## config.mk

```make
export PLATFORM = ihp-sg13g2
export DESIGN_NAME = uart_reg_core
export DESIGN_NICKNAME = d
export VERILOG_FILES = /design/src/rtl/uart_pkg.sv /design/src/rtl/uart_baud_tick.sv /design/src/rtl/uart_reg_core.sv
export SDC_FILE = /design/constraint.sdc
export NUM_CORES = 1
export LEC_CHECK = 0
export ABC_AREA = 0
export BUFFER_PORTS_ARGS = -buffer_cell sg13g2_buf_2
export CORE_MARGIN = 25
export CORE_UTILIZATION = 60
export CTS_CLUSTER_DIAMETER = 30
export DETAILED_ROUTE_END_ITERATION = 7
export PLACE_DENSITY = 0.86
export SYNTH_ARGS = -nofsm -noshare
export SYNTH_HDL_FRONTEND = slang
export SYNTH_SLANG_ARGS = --single-unit
```

## constraint.sdc

```tcl
create_clock -name Clk -period 2.3 [get_ports Clk]
set_clock_uncertainty 0.15 [all_clocks]
set_input_delay 0.69 -clock Clk [delete_from_list [all_inputs] [get_ports Clk]]
set_output_delay 0.69 -clock Clk [all_outputs]
set_load 0.02 [all_outputs]
```

## src/rtl/uart_pkg.sv

```systemverilog
// uart_pkg: CTRL bit indices, oversampling constants and FSM state types for uart_reg_core
package uart_pkg;
  localparam int CTRL_EN        = 0;
  localparam int CTRL_TX_PEND   = 1;
  localparam int CTRL_TX_BUSY   = 2;
  localparam int CTRL_RX_VALID  = 3;
  localparam int CTRL_LOOPBACK  = 4;
  localparam int CTRL_FRAME_ERR = 5;
  localparam int CTRL_OVERRUN   = 6;
  localparam int OVERSAMPLE     = 16;
  localparam int MID_SAMPLE     = 7;
  typedef enum logic [1:0] {TX_IDLE, TX_START, TX_DATA, TX_STOP} tx_state_t;
  typedef enum logic [1:0] {RX_IDLE, RX_START, RX_DATA, RX_STOP} rx_state_t;
endpackage

```

## src/rtl/uart_baud_tick.sv

```systemverilog
// uart_baud_tick: free-running BAUD_DIV counter producing a 1-cycle oversample tick
module uart_baud_tick #(
  parameter logic [15:0] BAUD_DIV = 16'd2
) (
  input  logic Clk,
  input  logic Rst,
  output logic tick
);
  logic [15:0] cnt;
  assign tick = cnt == BAUD_DIV - 16'd1;
  always_ff @(posedge Clk)
    cnt <= (Rst || tick) ? 16'd0 : cnt + 16'd1;
endmodule

```

## src/rtl/uart_reg_core.sv

```systemverilog
// uart_reg_core: register-mapped 8N1 UART (tick generator, TX, RX, CTRL/DATA registers)
// Optional feature: define UART_LOOPBACK_EN to make CTRL[4] route internal Tx into the receiver.
module uart_reg_core
  import uart_pkg::*;
#(
  parameter logic [15:0] BAUD_DIV = 16'd2,
  parameter int          NBITS    = 8
) (
  input  logic        Clk,
  input  logic        Rst,
  input  logic        Rx,
  output logic        Tx,
  input  logic        reg_sel_i,
  input  logic        wr_i,
  input  logic [31:0] data_i,
  output logic [31:0] data_o
);
  localparam logic [3:0] LAST_TICK = 4'(OVERSAMPLE - 1);
  localparam logic [3:0] MID_TICK  = 4'(MID_SAMPLE);
  localparam logic [2:0] LAST_BIT  = 3'(NBITS - 1);

  logic tick, en, tx_pend, tx_busy, rx_valid, frame_err, overrun, loopback;
  logic rx_s1, rx_s2, rx_in, ctrl_wr, data_wr, unused_hi;
  logic [NBITS-1:0] tx_hold, tx_shift, rx_shift, rx_byte;
  logic [3:0] tx_cnt, rx_cnt;
  logic [2:0] tx_bit, rx_bit;
  logic [31:0] ctrl;
  tx_state_t tx_state;
  rx_state_t rx_state;

  uart_baud_tick #(.BAUD_DIV(BAUD_DIV)) u_tick (.Clk(Clk), .Rst(Rst), .tick(tick));

  assign ctrl_wr   = wr_i && !reg_sel_i;
  assign data_wr   = wr_i && reg_sel_i;
  assign unused_hi = ^data_i[31:8];

`ifdef UART_LOOPBACK_EN
  always_ff @(posedge Clk)
    loopback <= Rst ? 1'b0 : (ctrl_wr ? data_i[CTRL_LOOPBACK] : loopback);
`else
  assign loopback = 1'b0;
`endif

  // Synchronizer resets to the idle line level so a fresh enable never sees a false start
  always_ff @(posedge Clk) begin
    rx_s1 <= Rst ? 1'b1 : Rx;
    rx_s2 <= Rst ? 1'b1 : rx_s1;
  end
  assign rx_in = loopback ? Tx : rx_s2;

  // Host write to DATA comes after the FSM so a same-cycle write re-arms TX_PEND
  always_ff @(posedge Clk) begin
    if (Rst) begin
      tx_state <= TX_IDLE;
      Tx       <= 1'b1;
      tx_pend  <= 1'b0;
      tx_busy  <= 1'b0;
      tx_hold  <= '0;
      tx_shift <= '0;
      tx_cnt   <= '0;
      tx_bit   <= '0;
    end else begin
      if (tick) begin
        tx_cnt <= tx_cnt + 4'd1;
        case (tx_state)
          TX_IDLE: if (en && tx_pend) begin
            tx_state <= TX_START;
            tx_shift <= tx_hold;
            tx_pend  <= 1'b0;
            tx_busy  <= 1'b1;
            Tx       <= 1'b0;
            tx_cnt   <= '0;
          end
          TX_START: if (tx_cnt == LAST_TICK) begin
            tx_state <= TX_DATA;
            Tx       <= tx_shift[0];
            tx_bit   <= '0;
          end
          TX_DATA: if (tx_cnt == LAST_TICK) begin
            tx_shift <= tx_shift >> 1;
            tx_bit   <= tx_bit + 3'd1;
            tx_state <= (tx_bit == LAST_BIT) ? TX_STOP : TX_DATA;
            Tx       <= (tx_bit == LAST_BIT) ? 1'b1 : tx_shift[1];
          end
          TX_STOP: if (tx_cnt == LAST_TICK) begin
            tx_state <= TX_IDLE;
            tx_busy  <= 1'b0;
          end
        endcase
      end
      if (data_wr) begin
        tx_hold <= data_i[NBITS-1:0];
        tx_pend <= 1'b1;
      end
    end
  end

  // W1C first, hardware sets afterwards so a simultaneous set wins
  always_ff @(posedge Clk) begin
    if (Rst) begin
      rx_state  <= RX_IDLE;
      en        <= 1'b0;
      rx_valid  <= 1'b0;
      frame_err <= 1'b0;
      overrun   <= 1'b0;
      rx_shift  <= '0;
      rx_byte   <= '0;
      rx_cnt    <= '0;
      rx_bit    <= '0;
    end else begin
      if (ctrl_wr) begin
        en <= data_i[CTRL_EN];
        if (data_i[CTRL_RX_VALID])  rx_valid  <= 1'b0;
        if (data_i[CTRL_FRAME_ERR]) frame_err <= 1'b0;
        if (data_i[CTRL_OVERRUN])   overrun   <= 1'b0;
      end
      if (!en)
        rx_state <= RX_IDLE;
      else if (tick) begin
        rx_cnt <= rx_cnt + 4'd1;
        case (rx_state)
          RX_IDLE: if (!rx_in) begin
            rx_state <= RX_START;
            rx_cnt   <= '0;
          end
          RX_START: if (rx_cnt == MID_TICK) begin
            rx_state <= rx_in ? RX_IDLE : RX_DATA;
            rx_cnt   <= '0;
            rx_bit   <= '0;
          end
          RX_DATA: if (rx_cnt == LAST_TICK) begin
            rx_shift <= {rx_in, rx_shift[NBITS-1:1]};
            rx_bit   <= rx_bit + 3'd1;
            rx_state <= (rx_bit == LAST_BIT) ? RX_STOP : RX_DATA;
          end
          RX_STOP: if (rx_cnt == LAST_TICK) begin
            rx_state <= RX_IDLE;
            rx_byte  <= rx_shift;
            rx_valid <= 1'b1;
            if (rx_valid) overrun   <= 1'b1;
            if (!rx_in)   frame_err <= 1'b1;
          end
        endcase
      end
    end
  end

  always_comb begin
    ctrl                 = '0;
    ctrl[CTRL_EN]        = en;
    ctrl[CTRL_TX_PEND]   = tx_pend;
    ctrl[CTRL_TX_BUSY]   = tx_busy;
    ctrl[CTRL_RX_VALID]  = rx_valid;
    ctrl[CTRL_LOOPBACK]  = loopback;
    ctrl[CTRL_FRAME_ERR] = frame_err;
    ctrl[CTRL_OVERRUN]   = overrun;
  end

  assign data_o = reg_sel_i ? {{(32-NBITS){1'b0}}, rx_byte} : ctrl;
endmodule

```

==> summary.md, run 1 <==
| Metric | Value |
|---|---|
| Outcome | complete, but fails checks |
| Failing checks | max-fanout violations |
| Seq/Total Area, Yosys | 0.508 |
| Inserted Clock Buffers | 17 |
| Max frequency | 0.488 GHz |
| Final worst-path cycle share | 0.892 |
| TritonCTS clock tree | done |
| FF-to-FF setup slack | 410 ps |
| Critical path arrival | 1210 ps |
| PwrDens | 332 nW/µm² |
| Via count | 3259 |
| Routed length per instance | 22.2 µm |
| Tapcells | 0 |
| Avg Cell Area, Syn | 16.3 µm² |
| Die Height | 160 µm |
| Later-pin clock latency in the skew report | 330 ps |
| CTS Sinks | 75 |
| H-tree depth | 4 |
| Core ar. | 11500 µm² |
| CTS clock-pin slew for the worst setup and hold paths | 30 ps |
| Row cnt | 28 |
| Vias in the first global route | 3185 |
| Synth cell types | 32 |
| Worst Tran Pin Value | 353 ps |
| Hold Crit Class | reg -> reg |
| DRC | 0 |
| Max cap viols | 0 |
| Initial antenna violation count | 0 |
| Most frequent cells in the layout | dfrbpq_1, tiehi, nand2_1, a21oi_1, nor2_1 |
| Required time worst endpoint | 1460 ps |
| First-pass GRT wire length | 20100 µm |
| Die ar. | 25500 µm² |
| Crit end category | output port |
| Setup crit end | data_o[1] |
| Synthesized cell area | 7230 µm² |
| RSZ-0062 raised after global routing | false |
| Synth Warn # | 1 |
| Leak | 0.239 µW |
| Final Slew Violations | 0 |
| Routed Antenna Nets | 0 |
| Setup Buffers After CTS | 0 |
| Final hold violation count | 0 |
| Die X-Extent | 160 µm |
| Total power | 2790 µW |
| Main synth FF type | dfrbpq_1 |
| Largest net degree at the start of global routing | 17 |
| Startpoint types | primary input |
| Worst Reg-to-Reg Cells | 7 |
| CP max FO | 8 |
| Worst vdd ir | 5490 µV |
| Yosys reg bits | 75 |
| Total Wirelength | 12500 µm |
| Pins over their fanout limit | 1 |
| Ports | 70 |
| DR vias/cell | 5.79 |
| Crit path from | reg_sel_i |
| Hold_buf cts | 0 |
| Crit path time final | 2050 ps |
| Gate Count Post-Synth | 443 |
| # resized after CTS | 0 |
| Critical R2R Capture | rx_byte[7]$_SDFFE_PP0P_ |
| Share of post-route cells with drive strength above 1 | 0.0835 |
| Final setup violation count | 0 |
| GRT Overall Usage | 0.0683 |
| Nets@finish | 597 |
| Core Util, Final | 0.728 |
| Root buffer cell | buf_4 |
| Total grt overflow | 0 |
| Critical path type | in -> out |
| Drt first pass iters | 5 |
| FF-to-FF Start | u_tick.cnt[8]$_SDFF_PP0_ |
| Initial core utilization | 0.627 |
| ANT cells | 0 |
| Setup TNS | 0 ps |
| Detailed placer's ending HPWL | 9670 µm |
| IO buf count | 21 |
| Final weighted congestion in routability-driven placement | 0.515 |
| Initial DRC Count | 242 |
| Area grow syn2layout | 16.1% |
| Slew margin rel. | 0.859 |
| CTS max path bufs | 2 |
stage by stage:
step / cells / hold slack (ps) / cell area (µm²) / setup slack, ps
floorplan: 540 / 116 / 7930 / 367
global placement: 541 / 123 / 7970 / 253
detailed placement: 541 / 127 / 7970 / 245
CTS: 563 / 138 / 8390 / 243
global route: 563 / 161 / 8390 / 202
finish: 563 / 138 / 8390 / 250
worst max-delay path, stage by stage:
cell and delay (ps):
buf_2 80, buf_2 150, mux2_1 180, buf_2 100
per-layer routing:
metal	vias up	wire, µm	GRT usage
Metal5	-	19	0
Metal4	5	640	0.00192
Metal3	131	4860	0.0943
Metal2	1430	6960	0.188
Metal1	1693	-	-
cells in the mapped netlist (all sizes together), types with 6 or more instances:
| cell type | n | area [µm²] |
|---|---|---|
| nor3 | 9 | 88.9 |
| a21oi | 51 | 463 |
| nor4 | 8 | 142 |
| buf | 44 | 328 |
| nand4 | 9 | 98.0 |
| xor2 | 10 | 145 |
| nand2b | 6 | 54.4 |
| nor2b | 11 | 99.8 |
| dfrbpq | 75 | 3670 |
| inv | 8 | 43.5 |
| and2 | 14 | 127 |
| mux2 | 23 | 417 |
| nand3 | 17 | 154 |
| a22oi | 8 | 86.8 |
| xnor2 | 7 | 102 |
| or4 | 7 | 102 |
| nor2 | 33 | 240 |
| nand3b | 6 | 76.2 |
| o21ai | 15 | 136 |
| nand2 | 68 | 497 |
worst min-delay path by stage:
| stage | to | cells after the start | start |
|---|---|---|---|
| after floorplan | rx_s2$_SDFF_PP1_ | 1 | rx_s1$_SDFF_PP1_ |
| after global placement | rx_s2$_SDFF_PP1_ | 1 | rx_s1$_SDFF_PP1_ |
| after detailed placement | rx_s2$_SDFF_PP1_ | 1 | rx_s1$_SDFF_PP1_ |
| after CTS | rx_s2$_SDFF_PP1_ | 1 | rx_s1$_SDFF_PP1_ |
| after global routing | rx_byte[4]$_SDFFE_PP0P_ | 2 | rx_byte[4]$_SDFFE_PP0P_ |
| final | rx_s2$_SDFF_PP1_ | 1 | rx_s1$_SDFF_PP1_ |
power by group:
| group | total [µW] | switching [µW] | internal [µW] |
|---|---|---|---|
| clock network | 877 | 346 | 530 |
| registers | 1790 | 12.7 | 1780 |
| logic | 118 | 84.5 | 33.3 |
final cells by class:
type / count / area [µm²]
Tie cell: 99 / 719
Inverter: 8 / 43.5
Clock inverter: 5 / 27.2
Timing Repair Buffer: 45 / 368
Multi-Input combinational cell: 314 / 3170
Fill cell: 515 / 3140
Sequential cell: 75 / 3670
Clock buffer: 17 / 392
cells by family (layout without fill, tap and decap cells):
| group | count (synthesis) | after routing | share of synthesized area |
|---|---|---|---|
| buf+inv | 52 | 75 | 0.0515 |
| compound gates | 76 | 76 | 0.0986 |
| other cells | 2 | 99 | 0.00201 |
| mux | 23 | 23 | 0.0577 |
| xor+xnor | 17 | 17 | 0.0341 |
| flops | 75 | 75 | 0.508 |
| simple gates | 198 | 198 | 0.248 |
registers in the layout, indices dropped and copies added, names as in the netlist:
signal	count
tx_hold	8
overrun	1
rx_bit	3
frame_err	1
rx_cnt	4
tx_busy	1
rx_s1	1
rx_byte	8
rx_shift	8
u_tick.cnt	16
tx_state	2
Tx	1
tx_cnt	4
tx_shift	8
en	1
tx_pend	1
tx_bit	3
rx_state	2
rx_valid	1
rx_s2	1
No activity file was read; power rests on OpenSTA's default activity.
==> inputs of run 2 (changes only) <==
- CORE_ASPECT_RATIO: not set -> 1.25
- PLACE_DENSITY: 0.86 -> 0.92
- SETUP_SLACK_MARGIN: not set -> 0.1
==> run 2 against run 1 <==
Compared with the run above:
- the run still ends with max-fanout violations unresolved
- cell count up 0.18%
- sequential share of layout area about the same
- die area up 0.27%
- non-clock buffer count up 1
- critical path type unchanged
- critical endpoint is now data_o[7]
- highest routed layer is now Metal4
==> summary.md, run 2 (same netlist as run 1, synthesis figures left out) <==
| Metric | Value |
|---|---|
| Outcome | complete, but fails checks |
| Failing checks | max-fanout violations |
| Core ar. | 11800 µm² (+2.2%) |
| Vias in the first global route | 3284 (+3.1%) |
| Hold_buf cts | 0 (unchanged) |
| Worst vdd ir | 3340 µV (-39%) |
| GRT Overall Usage | 0.0713 (+0.00297) |
| Fill count | 562 (+9.1%) |
| Initial DRC Count | 262 (+8.3%) |
| Worst Reg-to-Reg Cells | 8 (+1) |
| CTS clock-pin slew for the worst setup and hold paths | 30 ps (about the same) |
| Final setup violation count | 0 (unchanged) |
| Total power | 2790 µW (about the same) |
| # resized after CTS | 0 (unchanged) |
| Hold WS | 139 ps (+0.548 ps) |
| Critical path arrival | 1130 ps (-80 ps) |
| Crit path time final | 1970 ps (-82.7 ps) |
| Final Slew Violations | 0 (unchanged) |
| Hold Path End | rx_s2$_SDFF_PP1_ |
| Worst Tran Pin Value | 406 ps (+52.7 ps) |
| Hold path startpoint | rx_s1$_SDFF_PP1_ |
| Detailed placer's ending HPWL | 9880 µm (+2.2%) |
| Row cnt | 32 (+14%) |
| H-tree depth | 4 (unchanged) |
| Nets@finish | 598 (+0.17%) |
| Pins over their fanout limit | 1 (unchanged) |
| Inserted Clock Buffers | 17 (unchanged) |
| Later-pin clock latency in the skew report | 340 ps (about the same) |
| FF-to-FF setup slack | 410 ps (about the same) |
| IO buf count | 21 (unchanged) |
| Setup TNS | 0 ps (unchanged) |
| FF-to-FF Start | u_tick.cnt[5]$_SDFF_PP0_ |
| Total Wirelength | 12600 µm (+1.1%) |
| Most frequent cells in the layout | dfrbpq_1, tiehi, nand2_1, a21oi_1, nor2_1 |
| Ports | 70 (unchanged) |
| Tapcells | 0 (unchanged) |
| Core Util, Final | 0.712 (-0.0154) |
| Largest register by flop count | u_tick.cnt |
| Final worst-path cycle share | 0.856 (-0.0359) |
| Root buffer cell | buf_4 |
| ANT cells | 0 (unchanged) |
| Startpoint types | primary input |
| Routed length per instance | 22.4 µm (+0.97%) |
| Die X-Extent | 148 µm (-7.3%) |
| Leak | 0.247 µW (+3.3%) |
| Post-Layout Cell Count | 564 (+0.18%) |
| Final hold violation count | 0 (unchanged) |
| DRC | 0 (unchanged) |
| Routed Antenna Nets | 0 (unchanged) |
| Die ar. | 25600 µm² (+0.27%) |
| Critical path type | in -> out |
| Via count | 3273 (+0.43%) |
| Max reg flops | 16 (unchanged) |
| Max cap viols | 0 (unchanged) |
| Setup Buffers After CTS | 0 (unchanged) |
| CTS max path bufs | 2 (unchanged) |
| Max frequency | 0.508 GHz (+4.2%) |
| Initial antenna violation count | 0 (unchanged) |
| Final weighted congestion in routability-driven placement | 0.500 (-2.9%) |
| CTS Sinks | 75 (unchanged) |
| First-pass GRT wire length | 20500 µm (+2.3%) |
| RSZ-0062 raised after global routing | false |
| Required time worst endpoint | 1460 ps (about the same) |
| Slew margin rel. | 0.838 (-0.0210) |
| PwrDens | 332 nW/µm² (about the same) |
| Hold path depth | 1 (unchanged) |
| Die Height | 173 µm (+8.1%) |
| Post-Place Cells | 542 (+0.18%) |
| Critical R2R Capture | rx_shift[0]$_SDFFE_PP0P_ |
| Area grow syn2layout | 16.1% (about the same) |
| Share of post-route cells with drive strength above 1 | 0.0798 (-0.00369) |
| Largest net degree at the start of global routing | 17 (unchanged) |
| Total grt overflow | 0 (unchanged) |
| CP max FO | 8 (unchanged) |
| Crit end category | output port |
| Initial core utilization | 0.613 (-0.0135) |
| TritonCTS clock tree | done |
| Hold Crit Class | reg -> reg |
| Drt first pass iters | 5 (unchanged) |
| DR vias/cell | 5.80 (+0.25%) |
## run 2: cell types whose count changed in the layout (fill, tap and decap cells not counted), sizes merged
cell  change
buf       +1
## run 2: final cells by class
| type | count | area, µm² | share of cell area |
|---|---|---|---|
| Sequential cell | 75 | 3670 | 0.438 |
| Clock inverter | 5 | 27.2 | 0.00324 |
| Clock buffer | 17 | 392 | 0.0467 |
| Multi-Input combinational cell | 314 | 3170 | 0.377 |
| Timing Repair Buffer | 46 | 372 | 0.0443 |
| Inverter | 8 | 43.5 | 0.00519 |
| Tie cell | 99 | 719 | 0.0856 |
## run 2: worst max-delay path by stage
stage | startpoint | depth (start not counted) | to
after floorplan | reg_sel_i | 2 | data_o[0]
after global placement | reg_sel_i | 3 | data_o[1]
after detailed placement | reg_sel_i | 4 | data_o[7]
after CTS | reg_sel_i | 4 | data_o[7]
after global routing | u_tick.cnt[5]$_SDFF_PP0_ | 8 | rx_shift[0]$_SDFFE_PP0P_
final | reg_sel_i | 4 | data_o[7]
## run 2: worst max-delay path, cell delays in order
cell and delay, ps:
buf_2 120, buf_1 110, and2_1 100, buf_2 100
## run 2: report_power, final
part | total, µW | internal, µW | switching (µW)
Sequential | 1790 | 1780 | 12.2
Combinational | 117 | 33.5 | 83.9
Clock | 877 | 531 | 346
## run 2: layer usage
| layer | track usage | share of wire | routed length (µm) | up-vias |
|---|---|---|---|---|
| Metal5 | 0 | 0 | 0 | - |
| Metal4 | 0.00314 | 0.060 | 754 | 0 |
| Metal3 | 0.0905 | 0.37 | 4620 | 137 |
| Metal2 | 0.207 | 0.57 | 7260 | 1436 |
| Metal1 | - | - | - | 1700 |
## run 2: metrics by stage
stage          setup slack [ps]  cell area (µm²)
3_5_place_dp                331             7980
4_1_cts                     311             8400
2_1_floorplan               367             7930
6_report                    332             8400
5_1_grt                     278             8400
3_3_place_gp                343             7980
==> inputs of run 3 (changes only) <==
- GPL_TIMING_DRIVEN: not set -> 0
==> run 3 against run 2 <==
Compared with the run above:
- the flow still finishes with violations (max-fanout violations)
- register-to-register slack lost 70 ps
- critical path depth grew 1
- worst setup slack lost 160 ps
- hold slack gained 3.3 ps
- largest power group unchanged
- non-clock buffer count grew 36
- first-iteration DRC count grew 7.3%
- die area is the same
- critical endpoint is now data_o[2]
- wire length grew 13%
- clock-buffer cell count is the same
- critical path type unchanged
- clock power is essentially flat
- sequential power is essentially flat
==> summary.md, run 3 (same netlist as run 1, synthesis figures left out) <==
| Metric | Value |
|---|---|
| Logic pwr share | 0.048 (+0.006) |
| Post-Place Cells | 578 (+6.6%) |
| Post-Layout Inst Area | 8670 µm² (+3.2%) |
| H-tree depth | 4 (unchanged) |
| Area grow syn2layout | 19.9% |
| DR vias/cell | 5.87 (+1.2%) |
| Slew margin rel. | 0.847 (+0.00883) |
| DRC | 0 (unchanged) |
| Die Height | 173 µm (unchanged) |
| Most frequent cells in the layout | dfrbpq_1, tiehi, nand2_1, buf_1, a21oi_1 |
| Later-pin clock latency in the skew report | 340 ps (about the same) |
| FF-to-FF setup slack | 340 ps (-70 ps) |
| Total grt overflow | 0 (unchanged) |
| Critical path arrival | 1280 ps (+150 ps) |
| Inserted Clock Buffers | 17 (unchanged) |
| Final Slew Violations | 0 (unchanged) |
| Hold Crit Class | reg -> reg |
| Row cnt | 32 (unchanged) |
| Post-route worst setup slack | 176 ps (-156 ps) |
| First-pass GRT wire length | 22400 µm (+9.3%) |
| Outcome | complete, but fails checks |
| RSZ-0062 raised after global routing | false |
| Initial antenna violation count | 0 (unchanged) |
| Largest register by flop count | u_tick.cnt |
| CP max FO | 8 (unchanged) |
| Sw Pwr | 452 µW (+2.3%) |
| FF-to-FF Start | u_tick.cnt[8]$_SDFF_PP0_ |
| Failing checks | max-fanout violations |
| Max frequency | 0.471 GHz (-7.4%) |
| CTS max path bufs | 2 (unchanged) |
| Share of post-route cells with drive strength above 1 | 0.0833 (+0.00355) |
| TritonCTS clock tree | done |
| Initial core utilization | 0.613 (unchanged) |
| Post-Place Setup Slack | 91.6 ps (-240 ps) |
| Final worst-path cycle share | 0.924 (+0.0680) |
| Worst vdd ir | 4380 µV (+31%) |
| GRT Overall Usage | 0.0798 (+0.00847) |
| Multi-input logic area | 3170 µm² (unchanged) |
| Critical R2R Capture | rx_bit[1]$_SDFFE_PP0P_ |
| Max reg flops | 16 (unchanged) |
| Critical path type | in -> out |
| Die ar. | 25600 µm² (unchanged) |
| Leak | 0.241 µW (-2.7%) |
| Total Wirelength | 14200 µm (+13%) |
| Internal power | 2350 µW (+0.36%) |
| Startpoint types | primary input |
| Vias in the first global route | 3395 (+3.4%) |
| Die X-Extent | 148 µm (unchanged) |
| Post-Layout Cell Count | 600 (+6.4%) |
| Via count | 3522 (+7.6%) |
| Core ar. | 11800 µm² (unchanged) |
| Fill count | 516 (-8.2%) |
| Crit end category | output port |
| CTS clock-pin slew for the worst setup and hold paths | 30 ps (about the same) |
| Worst Tran Pin Value | 384 ps (-22.2 ps) |
| Setup Buffers After CTS | 0 (unchanged) |
| Routed length per instance | 23.7 µm (+5.8%) |
| Pins over their fanout limit | 1 (unchanged) |
| Final setup violation count | 0 (unchanged) |
| Storage cell area | 3670 µm² (unchanged) |
| Setup crit end | data_o[2] |
| Final weighted congestion in routability-driven placement | 0.500 (about the same) |
| Nets@finish | 634 (+6.0%) |
| PwrDens | 324 nW/µm² (-2.5%) |
| Drt first pass iters | 5 (unchanged) |
| Clock network fraction of design power | 0.313 (-0.002) |
| Final hold violation count | 0 (unchanged) |
| Routed Antenna Nets | 0 (unchanged) |
| Sequential Power Share | 0.639 (-0.004) |
| Largest net degree at the start of global routing | 17 (unchanged) |
| Max cap viols | 0 (unchanged) |
| ANT cells | 0 (unchanged) |
| Initial DRC Count | 281 (+7.3%) |
| CTS Sinks | 75 (unchanged) |
| Crit path time final | 2120 ps (+156 ps) |
| Worst Reg-to-Reg Cells | 9 (+1) |
| Tapcells | 0 (unchanged) |
| Required time worst endpoint | 1460 ps (about the same) |
| Ports | 70 (unchanged) |
| Sw frac | 0.161 (+0.00260) |
| IO buf count | 20 (-4.8%) |
| Detailed placer's ending HPWL | 10900 µm (+10%) |
| Setup TNS | 0 ps (unchanged) |
| Root buffer cell | buf_4 |
| Crit path from | reg_sel_i |
| Placed cell area | 8240 µm² (+3.4%) |
| Hold WS | 142 ps (+3.34 ps) |
## run 3: power groups by stage
stage	Clock, µW	Combinational, µW	Sequential [µW]
after floorplan	0	91.8	1810
after global placement	0	117	1810
after detailed placement	0	127	1810
after CTS	889	128	1790
after global routing	945	151	1790
final	878	135	1790
## run 3: layer usage
layer | share of wire | vias up | wire (µm) | track usage
Metal5 | 0.0022 | - | 31 | 0
Metal4 | 0.082 | 2 | 1170 | 0.00756
Metal2 | 0.55 | 1573 | 7880 | 0.228
Metal3 | 0.36 | 175 | 5130 | 0.101
Metal1 | - | 1772 | - | -
## run 3: cell type report
cell class / count / share of cell area
plain buffers: 44 / 0.0379
clock buffers: 17 / 0.0452
clock inverters: 5 / 0.00314
inverters: 8 / 0.00503
multi-input cells: 314 / 0.366
flip-flops and latches: 75 / 0.424
tie cells: 99 / 0.0829
repair buffers: 38 / 0.0362
## run 3: stage by stage
stage           util  total power, µW
2_1_floorplan      -             1900
3_3_place_gp   0.688             1930
3_5_place_dp   0.700             1940
4_1_cts        0.735             2810
5_1_grt        0.735             2890
6_report       0.735             2810
## run 3: repair_timing
action                     4_1_cts  5_1_grt
setup endpoints to repair        6        0
gates resized for setup          1        0
hold buffers                     0        0
## run 3: critical path: stages
cell    delay (ps)
buf_2           70
buf_1           90
buf_2          150
mux2_1         190
buf_2          100
## run 3: worst min path at each step
stage | from | endpoint | slack, ps | depth (start not counted)
global route | rx_s1$_SDFF_PP1_ | rx_s2$_SDFF_PP1_ | 150 | 1
CTS | rx_s1$_SDFF_PP1_ | rx_s2$_SDFF_PP1_ | 140 | 1
global placement | rx_s1$_SDFF_PP1_ | rx_s2$_SDFF_PP1_ | 120 | 1
floorplan | rx_s1$_SDFF_PP1_ | rx_s2$_SDFF_PP1_ | 120 | 1
finish | rx_s1$_SDFF_PP1_ | rx_s2$_SDFF_PP1_ | 140 | 1
detailed placement | rx_s1$_SDFF_PP1_ | rx_s2$_SDFF_PP1_ | 130 | 1
